==> src/rtl/lk_feature_sequencer_if.sv <==
// Stream and core-control bundle for the LK feature sequencer.
// The master modport is the sequencer; slave is the surrounding environment.
interface lk_feature_sequencer_if #(
   parameter int unsigned colbits      = 6,
   parameter int unsigned rowbits      = 5,
   parameter int unsigned d_limit_bits = 40
);
   logic                           in_valid;
   logic                           in_ready;
   logic [colbits-1:0]             in_x;
   logic [rowbits-1:0]             in_y;
   logic signed [31:0]             in_g11;
   logic signed [31:0]             in_g12;
   logic signed [31:0]             in_g22;

   logic                           core_start;
   logic [colbits-1:0]             core_x;
   logic [rowbits-1:0]             core_y;
   logic signed [31:0]             core_g11;
   logic signed [31:0]             core_g12;
   logic signed [31:0]             core_g22;
   logic                           core_valid_det;
   logic                           core_valid_d;
   logic                           core_stop;
   logic                           core_feature_loss;
   logic signed [d_limit_bits-1:0] core_dx;
   logic signed [d_limit_bits-1:0] core_dy;

   logic                           out_valid;
   logic                           out_ready;
   logic [colbits-1:0]             out_x;
   logic [rowbits-1:0]             out_y;
   logic signed [d_limit_bits-1:0] out_dx;
   logic signed [d_limit_bits-1:0] out_dy;
   logic [1:0]                     out_status;
   logic [15:0]                    feat_count;

   modport master (
      input  in_valid, in_x, in_y, in_g11, in_g12, in_g22,
      output in_ready,
      output core_start, core_x, core_y, core_g11, core_g12, core_g22,
      input  core_valid_det, core_valid_d, core_stop, core_feature_loss, core_dx, core_dy,
      output out_valid, out_x, out_y, out_dx, out_dy, out_status, feat_count,
      input  out_ready
   );

   modport slave (
      output in_valid, in_x, in_y, in_g11, in_g12, in_g22,
      input  in_ready,
      input  core_start, core_x, core_y, core_g11, core_g12, core_g22,
      output core_valid_det, core_valid_d, core_stop, core_feature_loss, core_dx, core_dy,
      input  out_valid, out_x, out_y, out_dx, out_dy, out_status, feat_count,
      output out_ready
   );
endinterface

==> src/rtl/lk_feature_sequencer.sv <==
// Per-feature front-end for the pyramidal-LK refinement core: accepts a feature, checks det(G),
// launches the core, accumulates saturating dx/dy and emits one tagged result per feature.
module lk_feature_sequencer #(
   parameter int unsigned d_limit_bits       = 40,
   parameter int unsigned timeout_cycles     = 4096,
   parameter int unsigned tobits             = 13,
   parameter logic [15:0] feat_count_rst_val = 16'd0
) (
   input logic                    clk,
   input logic                    reset,
   lk_feature_sequencer_if.master bus
);

   typedef enum logic [2:0] {StIdle, StCheck, StStart, StRun, StResult} state_e;

   localparam logic [1:0] StatusOk       = 2'b00;
   localparam logic [1:0] StatusLoss     = 2'b01;
   localparam logic [1:0] StatusSingular = 2'b10;
   localparam logic [1:0] StatusTimeout  = 2'b11;

   localparam logic [tobits-1:0] TimerLast = tobits'(timeout_cycles - 1);

   state_e                         state_q;
   logic [tobits-1:0]              timer_q;
   logic signed [d_limit_bits-1:0] acc_dx_q, acc_dy_q;
   logic signed [d_limit_bits-1:0] next_dx, next_dy;
   logic                           run_exit;

   // Clamp to the signed range instead of wrapping on overflow.
   function automatic logic signed [d_limit_bits-1:0] sat_add(
      input logic signed [d_limit_bits-1:0] a,
      input logic signed [d_limit_bits-1:0] b
   );
      logic signed [d_limit_bits:0] sum;
      sum = {a[d_limit_bits-1], a} + {b[d_limit_bits-1], b};
      if (sum[d_limit_bits] != sum[d_limit_bits-1]) begin
         if (sum[d_limit_bits]) return {1'b1, {(d_limit_bits-1){1'b0}}};
         else                   return {1'b0, {(d_limit_bits-1){1'b1}}};
      end
      return sum[d_limit_bits-1:0];
   endfunction

   always_comb begin
      next_dx = acc_dx_q;
      next_dy = acc_dy_q;
      if (bus.core_valid_d) begin
         next_dx = sat_add(acc_dx_q, bus.core_dx);
         next_dy = sat_add(acc_dy_q, bus.core_dy);
      end
   end

   assign run_exit     = bus.core_feature_loss | bus.core_stop | (timer_q == TimerLast);
   assign bus.in_ready = (state_q == StIdle) & ~reset;

   always_ff @(posedge clk or posedge reset) begin
      if (reset) begin
         state_q        <= StIdle;
         timer_q        <= '0;
         acc_dx_q       <= '0;
         acc_dy_q       <= '0;
         bus.core_start <= 1'b0;
         bus.core_x     <= '0;
         bus.core_y     <= '0;
         bus.core_g11   <= '0;
         bus.core_g12   <= '0;
         bus.core_g22   <= '0;
         bus.out_valid  <= 1'b0;
         bus.out_x      <= '0;
         bus.out_y      <= '0;
         bus.out_dx     <= '0;
         bus.out_dy     <= '0;
         bus.out_status <= StatusOk;
         bus.feat_count <= feat_count_rst_val;
      end else begin
         case (state_q)
            StIdle: begin
               if (bus.in_valid) begin
                  bus.core_x   <= bus.in_x;
                  bus.core_y   <= bus.in_y;
                  bus.core_g11 <= bus.in_g11;
                  bus.core_g12 <= bus.in_g12;
                  bus.core_g22 <= bus.in_g22;
                  state_q      <= StCheck;
               end
            end
            StCheck: begin
               if (bus.core_valid_det) begin
                  bus.core_start <= 1'b1;
                  state_q        <= StStart;
               end else begin
                  // Singular G: report without ever launching the core.
                  bus.out_valid  <= 1'b1;
                  bus.out_x      <= bus.core_x;
                  bus.out_y      <= bus.core_y;
                  bus.out_dx     <= '0;
                  bus.out_dy     <= '0;
                  bus.out_status <= StatusSingular;
                  state_q        <= StResult;
               end
            end
            StStart: begin
               bus.core_start <= 1'b0;
               acc_dx_q       <= '0;
               acc_dy_q       <= '0;
               timer_q        <= '0;
               state_q        <= StRun;
            end
            StRun: begin
               timer_q  <= timer_q + tobits'(1);
               acc_dx_q <= next_dx;
               acc_dy_q <= next_dy;
               if (run_exit) begin
                  bus.out_valid <= 1'b1;
                  bus.out_x     <= bus.core_x;
                  bus.out_y     <= bus.core_y;
                  bus.out_dx    <= next_dx;
                  bus.out_dy    <= next_dy;
                  if (bus.core_feature_loss) bus.out_status <= StatusLoss;
                  else if (bus.core_stop)    bus.out_status <= StatusOk;
                  else                       bus.out_status <= StatusTimeout;
                  state_q <= StResult;
               end
            end
            StResult: begin
               if (bus.out_ready) begin
                  bus.out_valid  <= 1'b0;
                  bus.feat_count <= bus.feat_count + 16'd1;
                  state_q        <= StIdle;
               end
            end
            default: state_q <= StIdle;
         endcase
      end
   end

endmodule

==> src/flat_wrapper.sv <==
// flat-port wrapper written by rule: the top's interface ports become plain ports
module lk_feature_sequencer_flat 
#(
   parameter int unsigned d_limit_bits       = 40,
   parameter int unsigned timeout_cycles     = 4096,
   parameter int unsigned tobits             = 13,
   parameter logic [15:0] feat_count_rst_val = 16'd0
)
  (clk, reset, bus_in_valid, bus_in_x, bus_in_y, bus_in_g11, bus_in_g12, bus_in_g22, bus_in_ready, bus_core_start, bus_core_x, bus_core_y, bus_core_g11, bus_core_g12, bus_core_g22, bus_core_valid_det, bus_core_valid_d, bus_core_stop, bus_core_feature_loss, bus_core_dx, bus_core_dy, bus_out_valid, bus_out_x, bus_out_y, bus_out_dx, bus_out_dy, bus_out_status, bus_feat_count, bus_out_ready);
  lk_feature_sequencer_if #(.colbits((6)), .rowbits((5)), .d_limit_bits(d_limit_bits)) bus_i ();
  input logic clk;
  input logic reset;
  input wire logic [$bits(bus_i.in_valid)-1:0] bus_in_valid;
  input wire logic [$bits(bus_i.in_x)-1:0] bus_in_x;
  input wire logic [$bits(bus_i.in_y)-1:0] bus_in_y;
  input wire logic [$bits(bus_i.in_g11)-1:0] bus_in_g11;
  input wire logic [$bits(bus_i.in_g12)-1:0] bus_in_g12;
  input wire logic [$bits(bus_i.in_g22)-1:0] bus_in_g22;
  output wire logic [$bits(bus_i.in_ready)-1:0] bus_in_ready;
  output wire logic [$bits(bus_i.core_start)-1:0] bus_core_start;
  output wire logic [$bits(bus_i.core_x)-1:0] bus_core_x;
  output wire logic [$bits(bus_i.core_y)-1:0] bus_core_y;
  output wire logic [$bits(bus_i.core_g11)-1:0] bus_core_g11;
  output wire logic [$bits(bus_i.core_g12)-1:0] bus_core_g12;
  output wire logic [$bits(bus_i.core_g22)-1:0] bus_core_g22;
  input wire logic [$bits(bus_i.core_valid_det)-1:0] bus_core_valid_det;
  input wire logic [$bits(bus_i.core_valid_d)-1:0] bus_core_valid_d;
  input wire logic [$bits(bus_i.core_stop)-1:0] bus_core_stop;
  input wire logic [$bits(bus_i.core_feature_loss)-1:0] bus_core_feature_loss;
  input wire logic [$bits(bus_i.core_dx)-1:0] bus_core_dx;
  input wire logic [$bits(bus_i.core_dy)-1:0] bus_core_dy;
  output wire logic [$bits(bus_i.out_valid)-1:0] bus_out_valid;
  output wire logic [$bits(bus_i.out_x)-1:0] bus_out_x;
  output wire logic [$bits(bus_i.out_y)-1:0] bus_out_y;
  output wire logic [$bits(bus_i.out_dx)-1:0] bus_out_dx;
  output wire logic [$bits(bus_i.out_dy)-1:0] bus_out_dy;
  output wire logic [$bits(bus_i.out_status)-1:0] bus_out_status;
  output wire logic [$bits(bus_i.feat_count)-1:0] bus_feat_count;
  input wire logic [$bits(bus_i.out_ready)-1:0] bus_out_ready;
  assign bus_i.in_valid = bus_in_valid;
  assign bus_i.in_x = bus_in_x;
  assign bus_i.in_y = bus_in_y;
  assign bus_i.in_g11 = bus_in_g11;
  assign bus_i.in_g12 = bus_in_g12;
  assign bus_i.in_g22 = bus_in_g22;
  assign bus_in_ready = bus_i.in_ready;
  assign bus_core_start = bus_i.core_start;
  assign bus_core_x = bus_i.core_x;
  assign bus_core_y = bus_i.core_y;
  assign bus_core_g11 = bus_i.core_g11;
  assign bus_core_g12 = bus_i.core_g12;
  assign bus_core_g22 = bus_i.core_g22;
  assign bus_i.core_valid_det = bus_core_valid_det;
  assign bus_i.core_valid_d = bus_core_valid_d;
  assign bus_i.core_stop = bus_core_stop;
  assign bus_i.core_feature_loss = bus_core_feature_loss;
  assign bus_i.core_dx = bus_core_dx;
  assign bus_i.core_dy = bus_core_dy;
  assign bus_out_valid = bus_i.out_valid;
  assign bus_out_x = bus_i.out_x;
  assign bus_out_y = bus_i.out_y;
  assign bus_out_dx = bus_i.out_dx;
  assign bus_out_dy = bus_i.out_dy;
  assign bus_out_status = bus_i.out_status;
  assign bus_feat_count = bus_i.feat_count;
  assign bus_i.out_ready = bus_out_ready;
  lk_feature_sequencer #(.d_limit_bits(d_limit_bits), .timeout_cycles(timeout_cycles), .tobits(tobits), .feat_count_rst_val(feat_count_rst_val)) u_core (.clk(clk), .reset(reset), .bus(bus_i));
endmodule
==> config.mk <==
export PLATFORM = ihp-sg13g2
export DESIGN_NAME = lk_feature_sequencer_flat
export DESIGN_NICKNAME = d
export VERILOG_FILES = /design/src/rtl/lk_feature_sequencer_if.sv /design/src/rtl/lk_feature_sequencer.sv /design/src/flat_wrapper.sv
export SDC_FILE = /design/constraint.sdc
export NUM_CORES = 1
export LEC_CHECK = 0
export BUFFER_PORTS_ARGS = -buffer_cell sg13g2_buf_2
export CELL_PAD_IN_SITES_DETAIL_PLACEMENT = 1
export CELL_PAD_IN_SITES_GLOBAL_PLACEMENT = 1
export CORE_ASPECT_RATIO = 1.1
export CORE_MARGIN = 20
export CORE_UTILIZATION = 45
export DETAILED_ROUTE_END_ITERATION = 6
export PLACE_DENSITY = 0.9
export SKIP_LAST_GASP = 1
export SYNTH_ARGS = -nofsm -noshare
export SYNTH_HDL_FRONTEND = slang
export SYNTH_SLANG_ARGS = --single-unit
==> constraint.sdc <==
create_clock -name clk -period 7.6 [get_ports clk]
set_clock_uncertainty 0.2 [all_clocks]
set_input_delay 0.76 -clock clk [delete_from_list [all_inputs] [get_ports clk]]
set_output_delay 0.76 -clock clk [all_outputs]
set_load 0.01 [all_outputs]
==> qor.yml, run 1 <==
wire_per_inst_um: 37.10
grt_use_total_pct: 11.94
synthToLayoutAreaGrowth_pct: 12.68
clkSlewWorstSetupHoldPaths_ns: 0.02
setup.worst_path.class: "input port to flip-flop"
cts-resized-gates: 0
fin_nets: 2890
tap_cells: 0
drc: 0
slew_headroom_pct: 80.42
drv_fanout: 0
fin_tns_setup_ns: 0
grt_use_metal3_pct: 16.57
clock_latency_ns: 0.27
clockBufferDepth: 3
dpl_cell_area_um2: 38590
end_kind: "flip-flop"
status: "finished clean"
reg2reg_slack_ns: 4.12
synth_compound_area_share_pct: 17.10
vias_per_cell: 6.972
cpMaxStageDelayCell: "nor3_1"
worst_slack_ns: 3.910
path_common_cell: "o21ai_1"
path_max_fanout: 8
seq_area_um2: 15380
final.min_clock_period_ns: 3.690
die_w_um: 310.6
grt_pass1_vias: 18822
synth_top_area_cell: "dfrbpq_1"
ys_warn_count: 1
cts.htree.levels: 3
finalSetupViolCount: 0
drive_gt1_share_pct: 18.45
rr_worst_depth: 15
dp_slack_ns: 3.739
worstHoldPathCells: 1
worstPathArrival_ns: 3.64
tightest_slew_ns: 0.4909
grt_overflow: 0
rows: 78
fin_crit_sh_pct: 48.55
synth_simple_gate_area_share_pct: 17.31
rsz0062_at_grt: "false"
yosys.area_share.xor_xnor_pct: 5.966
drt_iter0_drc: 1416
hold_path_class: "flip-flop to flip-flop"
dp.cells: 2644
io_pins: 414
grt_pass1_wl_mm: 146.4
globalplace.congestion: 0.5839
die_area_um2: 104900
grtUsagemetal2_pct: 32.55
dr.pass1.iters: 4
ys_types: 35
routed_wirelength_mm: 99.94
io_buffers: 413
multi_input_comb_area_um2: 17580
power_density_nw_per_um2: 179.5
num_vias: 18782
required_ns: 7.55
start_util_pct: 45.50
cts_tree: "built"
synth.area.mux_share_pct: 8.108
reg2reg_to: "u_core.bus.out_dx[31]"
synth-seq-cells: 314
numCtsBuffers: 49
core_area_um2: 79680
final_common_cell: "buf_2"
num_antenna_cells: 0
drv_cap: 0
synthCells: 2326
p_leak_uw: 2.396
max-vdd-ir-drop_uv: 2974
layout_common_cells: "buf_2 (413), dfrbpq_1 (314), o21ai_1 (279)"
drv_slew: 0
startpoint_type: "input port"
grtUsagemetal4_pct: 0.5270
cts_root_buf: "buf_16"
worst-path-buf-inv: 4
grt_max_degree: 9
ant_nets: 0
dp_hpwl_mm: 80.05
post-cts-setup-buffer-count: 0
cts_hold_buf: 0
syn_nets: 2521
hold-path-endpoint: "u_core.bus.feat_count[15]"
ys_seq_area_share_pct: 42.43
hp-start: "u_core.bus.feat_count[15]"
clock-sinks: 314
final_cells: 2694
busiest_layer: "Metal2"
slowest_delay_ns: 0.40
die_h_um: 337.7
antenna_found_initial: 0
max_freq_ghz: 0.2710
hold_violations: 0
cp_cell_sequence: "buf_2 > or2_1 > a221oi_1 > o21ai_1 > and3_1 > o21ai_1 > a21o_1 > a21oi_2 > nor3_1 > buf_1 > buf_1 > buf_1 > o21ai_1 > a22oi_1 > o21ai_1"
syn_area_per_cell_um2: 15.59
crit_family: "compound AO/OA/AOI/OAI gates"
ys_top_cells_by_area: "dfrbpq_1 (42%), mux2_1 (8.1%), o21ai_1 (7.0%)"
netlist_area_um2: 36260
synth_comb_area_leader: "simple AND/OR/NAND/NOR gates"
hold-worst-slack_ns: 0.08063
synth_top_area_share_pct: 42.43
num-fill-cells: 5466
final_area_um2: 40850
r2r_start: "u_core.acc_dx_q[4]"
[cell families (layout without fill, tap and decap cells)]
logic type / after synthesis / in the layout
and+or+nand+nor: 721 / 721
AOI/OAI and AO/OA: 603 / 603
buffers and inverters: 377 / 745
DFF: 314 / 314
muxes: 162 / 162
xor gates and xnor gates: 149 / 149
[area by class of cell]
type                       count  area share [%]
clock buffer                  50           5.552
timing repair buffer         601           12.51
inverter                      94           1.252
sequential                   314           37.65
multi-input combinational   1635           43.03
[cells in the mapped netlist]
library cell  instances
a22oi_1              59
nor2b_1              23
nand3_1              73
nand3b_1             10
o21ai_1             279
dfrbpq_1            314
and3_1               17
and4_2                2
or4_1                 6
buf_8                12
inv_1                94
xnor2_1              81
nor2_1              136
nor2_2               17
xor2_1               68
buf_1               158
nor3_1               57
or2_1                46
nand2b_1             39
mux2_1              162
or3_1                 9
and2_1               47
buf_4                40
a21oi_2              11
a21oi_1             119
nand4_1              24
buf_2                70
nor3_2                2
nor4_1               12
nor4_2                2
a221oi_1             41
and4_1                4
nand2_1             195
a21o_1               94
buf_16                3
[registers in the layout (all words and copies together), names as in the netlist]
signal and flops:
u_core.acc_dx_q 40, u_core.acc_dy_q 40, u_core.bus.core_g11 32, u_core.bus.core_g12 32, u_core.bus.core_g22 32, u_core.bus.core_start 1
u_core.bus.core_x 6, u_core.bus.core_y 5, u_core.bus.feat_count 16, u_core.bus.out_dx 40, u_core.bus.out_dy 40, u_core.bus.out_status 2
u_core.bus.out_valid 1, u_core.bus.out_x 6, u_core.bus.out_y 5, u_core.state_q 3, u_core.timer_q 13
[power by group]
group          switching [µW]  internal (µW)
Combinational            1360           1070
Clock                     524            958
Sequential                357           3060
Total                    2240           5090
[worst register-to-register path: stages (launching register included)]
cell and delay (ns):
dfrbpq_1 0.21, buf_1 0.19, xnor2_1 0.19, nor3_1 0.09, a221oi_1 0.32, nor3_2 0.14
o21ai_1 0.33, nand3_1 0.30, nand4_1 0.17, and4_2 0.28, buf_1 0.18, buf_1 0.23
nor2_2 0.13, a221oi_1 0.22, nor2_2 0.09, mux2_1 0.12
[metrics by stage]
stage,util [%],total power (µW)
after global routing,51.27,7649
after CTS,51.27,7315
after floorplan,-,5059
after global placement,48.43,5658
final,51.27,7334
after detailed placement,48.43,5808
[how the worst max path moves through the flow]
stage                                from  slack, ns                    end  cells past startpoint
after floorplan                     reset       1.14     u_core.acc_dx_q[0]                      1
after global placement     bus_core_dy[1]       3.87     u_core.acc_dy_q[4]                     15
after detailed placement   bus_core_dy[1]       3.74   u_core.bus.out_dy[4]                     15
after CTS                  bus_core_dy[1]       4.04   u_core.bus.out_dy[4]                     15
after global routing      bus_core_dx[16]       3.77  u_core.bus.out_dx[31]                     16
final                      bus_core_dy[1]       3.91   u_core.bus.out_dy[4]                     15
[layer usage]
metal / routed length (µm) / part of all wire (%) / up-vias
Metal3: 39080 / 39 / 698
Metal4: 5048 / 5.1 / 2
Metal1: - / - / 8903
Metal5: 13 / 0.013 / -
Metal2: 55800 / 56 / 9179
Power figures use the tool's default switching activity.
==> run 2: changes to the inputs <==
--- a/config.mk
+++ b/config.mk
@@ -5,12 +5,13 @@
 export SDC_FILE = /design/constraint.sdc
 export NUM_CORES = 1
 export LEC_CHECK = 0
+export ABC_AREA = 1
 export BUFFER_PORTS_ARGS = -buffer_cell sg13g2_buf_2
 export CELL_PAD_IN_SITES_DETAIL_PLACEMENT = 1
 export CELL_PAD_IN_SITES_GLOBAL_PLACEMENT = 1
 export CORE_ASPECT_RATIO = 1.1
 export CORE_MARGIN = 20
-export CORE_UTILIZATION = 45
+export CORE_UTILIZATION = 44
 export DETAILED_ROUTE_END_ITERATION = 6
 export PLACE_DENSITY = 0.9
 export SKIP_LAST_GASP = 1
==> constraint.sdc (replaced) <==
create_clock -name clk -period 3.45 [get_ports clk]
set_clock_uncertainty 0.2 [all_clocks]
set_input_delay 0.345 -clock clk [delete_from_list [all_inputs] [get_ports clk]]
set_output_delay 0.345 -clock clk [all_outputs]
set_load 0.01 [all_outputs]
==> run 2 against run 1 <==
Sequential cell count unchanged. First-iteration DRC count is 42% lower. Core utilization increased by 1.1 points.
==> qor.yml, run 2 <==
clkSlewWorstSetupHoldPaths_ns: 0.03
grt_max_degree: 9
grt_pass1_wl_mm: 128.8
netlist_top_cells_count: "nand2_1 (432), dfrbpq_1 (314), inv_1 (219), nor2_1 (209), a21oi_1 (196)"
num_vias: 16487
max-vdd-ir-drop_uv: 6003
netlist_area_um2: 32950
worstHoldPathCells: 2
drv_fanout: 0
ys_types: 34
post-cts-setup-buffer-count: 0
die_area_um2: 98390
synth_top_area_cell: "dfrbpq_1"
fin_tns_setup_ns: 0
synthFlopType: "dfrbpq_1"
synth_top_area_share_pct: 46.69
status: "finished clean"
ys_warn_count: 1
dpl_cell_area_um2: 36470
end_kind: "flip-flop"
wirelength_metal2_mm: 50.59
drive_gt1_share_pct: 24.12
reg2reg_to: "u_core.acc_dy_q[1]"
routed-wl-metal3_mm: 33.22
clock_latency_ns: 0.28
clockBufferDepth: 3
layout_common_cells: "nand2_1 (432), buf_2 (419), dfrbpq_1 (314)"
finalSetupViolCount: 0
worstPathArrival_ns: 3.06
final_area_um2: 38730
startpoint_type: "flip-flop"
numCtsBuffers: 49
required_ns: 3.37
die_w_um: 300.9
io_pins: 414
drv_slew: 0
syn_nets: 2365
max_freq_ghz: 0.3182
grt_use_total_pct: 11.20
path_max_fanout: 8
wire_per_inst_um: 31.75
synth-seq-cells: 314
start_util_pct: 44.59
num_antenna_cells: 0
die_h_um: 327.0
hold-path-endpoint: "u_core.bus.core_g22[21]"
dp_hpwl_mm: 69.60
reg2reg_slack_ns: 0.31
clock-sinks: 314
hold-worst-slack_ns: 0.06836
antenna_found_initial: 0
p_leak_uw: 2.142
hold_violations: 0
cts.htree.levels: 3
rr_worst_depth: 33
dp_slack_ns: 0.2260
final_common_cell: "nand2_1"
rows: 75
rsz0062_at_grt: "false"
dr.pass1.iters: 5
routed_wirelength_mm: 86.24
cts_tree: "built"
r2r_start: "u_core.acc_dy_q[1]"
dr_wl_metal4_mm: 2.424
tap_cells: 0
grt_overflow: 0
cts_root_buf: "buf_16"
fin_nets: 2912
synthCells: 2170
syn_area_per_cell_um2: 15.18
cp-startpoint: "u_core.acc_dy_q[1]"
cts-resized-gates: 0
fin_crit_sh_pct: 91.09
ys_seq_area_share_pct: 46.69
finalPower_uw: 15430
synth.most_common_cell: "nand2_1"
hp-start: "bus_in_g22[21]"
io_buffers: 413
setup.worst_path.class: "flip-flop to flip-flop"
final.min_clock_period_ns: 3.143
slowest_delay_ns: 0.25
vias_per_cell: 6.070
cts_hold_buf: 0
path_common_cell: "nand2_2"
slew_headroom_pct: 75.55
drc: 0
synthToLayoutAreaGrowth_pct: 17.57
drv_cap: 0
tightest_slew_ns: 0.6130
globalplace.congestion: 0.5744
worst_slack_ns: 0.3073
ant_nets: 0
grt_pass1_vias: 17212
ys_top_cells_by_area: "dfrbpq_1 (47%), nand2_1 (9.5%), mux2_1 (6.5%)"
core_area_um2: 73890
drt_iter0_drc: 815
cpMaxStageDelayCell: "dfrbpq_1"
power_density_nw_per_um2: 398.4
hold_path_class: "input port to flip-flop"
-- run 2: power breakdown --
part | internal, µW | switching [µW]
sequential | 6850 | 599
combinational | 2030 | 2730
clock | 2110 | 1110
total | 11000 | 4440
-- run 2: metal layers --
layer	vias up	share of wire, %	global-route usage (%)
Metal5	-	0	0
Metal3	342	39	15.57
Metal4	0	2.8	0.2200
Metal1	8259	-	-
Metal2	7886	59	30.50
-- run 2: critical path, delay by kind of cell, from the launching register on --
kind / cells / cell delay, ns
XOR/XNOR: 1 / 0.17
AO/OA/AOI/OAI: 1 / 0.07
buffers and inverters: 2 / 0.46
flip-flops: 1 / 0.25
AND/OR/NAND/NOR: 29 / 1.85
-- run 2: per-stage QoR --
step / utilization, % / instances
2_1_floorplan: - / 2170
3_5_place_dp: 49.35 / 2666
5_1_grt: 52.42 / 2716
4_1_cts: 52.42 / 2716
6_report: 52.42 / 2716
3_3_place_gp: 49.35 / 2666
-- run 2: logic make-up (layout without fill, tap and decap cells) --
group	Yosys count	after routing	synth area share [%]
simple gates	997	997	24.84
compound gates	342	342	9.896
buf+inv	316	862	8.415
flops	314	314	46.69
mux	118	118	6.499
xor+xnor	83	83	3.657
-- run 2: worst max path at each step --
stage / to / cells past startpoint / slack (ns)
floorplan: u_core.acc_dx_q[0] / 1 / 0.02
global placement: u_core.bus.out_dy[7] / 34 / 0.33
detailed placement: u_core.bus.out_dy[4] / 34 / 0.23
CTS: u_core.acc_dy_q[1] / 33 / 0.34
global route: u_core.acc_dy_q[1] / 33 / 0.03
finish: u_core.acc_dy_q[1] / 33 / 0.31
-- run 2: final cells by class --
cell class / instances / area [µm²]
repair buffers: 578 / 4979
flip-flops and latches: 314 / 15380
multi-input cells: 1540 / 14790
inverters: 234 / 1314
fillers: 5201 / 35160
clock buffers: 50 / 2268
==> run 3: changes to the inputs <==
--- a/config.mk
+++ b/config.mk
@@ -10,10 +10,11 @@
 export CELL_PAD_IN_SITES_DETAIL_PLACEMENT = 1
 export CELL_PAD_IN_SITES_GLOBAL_PLACEMENT = 1
 export CORE_ASPECT_RATIO = 1.1
-export CORE_MARGIN = 20
+export CORE_MARGIN = 35
 export CORE_UTILIZATION = 44
 export DETAILED_ROUTE_END_ITERATION = 6
-export PLACE_DENSITY = 0.9
+export PLACE_DENSITY = 0.91
+export REMOVE_ABC_BUFFERS = 1
 export SKIP_LAST_GASP = 1
 export SYNTH_ARGS = -nofsm -noshare
 export SYNTH_HDL_FRONTEND = slang
==> run 3 against run 2 <==
Final area about the same. Die area up 20%. Hold slack worse by 0.0014 ns. Combinational power up 1%. Core utilization about the same. Critical path depth unchanged. Non-clock buffer count down 2. Clock-buffer cell count unchanged. Critical path type unchanged. Largest power group unchanged.
==> qor.yml, run 3 (synthesized netlist as in run 2, its figures left out) <==
path_max_fanout: 8
layout_common_cells: "nand2_1 (432), buf_2 (418), dfrbpq_1 (314)"
drv_slew: 0
grt_use_total_pct: 9.966
num-fill-cells: 5169
final_common_cell: "nand2_1"
clkSlewWorstSetupHoldPaths_ns: 0.02
cp_num_cells: 33
rr_worst_depth: 33
path_common_cell: "nand2_2"
routed_wirelength_mm: 92.68
startpoint_type: "flip-flop"
tightest_slew_ns: 0.6259
fin_tns_setup_ns: 0
post-cts-setup-buffer-count: 0
start_util_pct: 44.59
slowest_delay_ns: 0.25
grt_pass1_vias: 17728
wire_per_inst_um: 34.14
drv_fanout: 0
synthToLayoutAreaGrowth_pct: 17.55
numCtsBuffers: 49
drt_iter0_drc: 677
cts-resized-gates: 0
finalSetupViolCount: 0
status: "finished clean"
hold-worst-slack_ns: 0.06695
p_leak_uw: 2.149
ant_nets: 0
fin_crit_sh_pct: 88.20
tap_cells: 0
final.min_clock_period_ns: 3.043
cts_root_buf: "buf_16"
end_kind: "flip-flop"
globalplace.congestion: 0.6461
cts_hold_buf: 0
grt_pass1_wl_mm: 134.4
cpMaxStageDelayCell: "dfrbpq_1"
core_area_um2: 73890
fin_nets: 2910
cts.htree.levels: 3
vias_per_cell: 5.950
hold_violations: 0
worst-path-buf-inv: 2
finalPower_uw: 15500
dr.pass1.iters: 5
reg2reg_slack_ns: 0.41
clockBufferDepth: 3
max-vdd-ir-drop_uv: 8440
io_buffers: 413
setup.worst_path.class: "flip-flop to flip-flop"
drv_cap: 0
cts_tree: "built"
required_ns: 3.41
hold_path_class: "input port to flip-flop"
grt_max_degree: 9
dp_hpwl_mm: 77.28
worstHoldPathCells: 2
antenna_found_initial: 1
rsz0062_at_grt: "false"
num_vias: 16155
rows: 75
die_h_um: 357.0
die_w_um: 330.9
die_area_um2: 118100
drc: 0
max_freq_ghz: 0.3286
clock_latency_ns: 0.28
io_pins: 414
power_density_nw_per_um2: 400.3
drive_gt1_share_pct: 24.10
crit_family: "simple AND/OR/NAND/NOR gates"
dp_slack_ns: 0.2559
worstPathArrival_ns: 3.00
slew_headroom_pct: 75.04
grt_overflow: 0
worst_slack_ns: 0.4071
clock-sinks: 314
==> run 3: cell types whose count changed in the layout (fill, tap and decap cells not counted), sizes merged <==
| cell | delta |
|---|---|
| buf | -2 |
| antennanp | +1 |
==> run 3: power breakdown <==
part	switching (µW)	internal, µW
clock	1120	2110
combinational	2790	2020
sequential	608	6850
total	4510	11000
==> run 3: path summary, 6_finish.rpt <==
check,startpoint,endpoint
max reg2reg,u_core.acc_dy_q[1],u_core.bus.out_dy[2]
min,bus_in_g22[27],u_core.bus.core_g22[27]
min reg2reg,u_core.bus.feat_count[15],u_core.bus.feat_count[15]
max,u_core.acc_dy_q[1],u_core.bus.out_dy[2]
min in group asynchronous,reset,u_core.bus.out_dy[18]
max in group asynchronous,reset,u_core.bus.core_g22[20]
==> run 3: final cells by class <==
class                      count  area, µm²  area share [%]
timing repair buffer         576       4970           12.83
clock buffer                  50       2268           5.856
antenna                        1      5.443         0.01405
inverter                     234       1312           3.387
multi-input combinational   1540      14790           38.19
sequential                   314      15380           39.72
==> run 3: metrics by stage <==
step	cell area, µm²	utilization [%]	cells
floorplan	31490	-	2088
global placement	36450	49.34	2664
detailed placement	36450	49.34	2664
CTS	38720	52.41	2714
global route	38730	52.41	2715
finish	38730	52.41	2715
==> run 3: layer usage <==
| layer | part of all wire (%) | track usage (%) | wire (µm) | vias up |
|---|---|---|---|---|
| Metal5 | 0.037 | 0 | 34 | - |
| Metal4 | 1.7 | 0.1849 | 1610 | 5 |
| Metal3 | 51 | 18.40 | 47710 | 241 |
| Metal2 | 47 | 21.49 | 43320 | 7651 |
| Metal1 | - | - | - | 8258 |
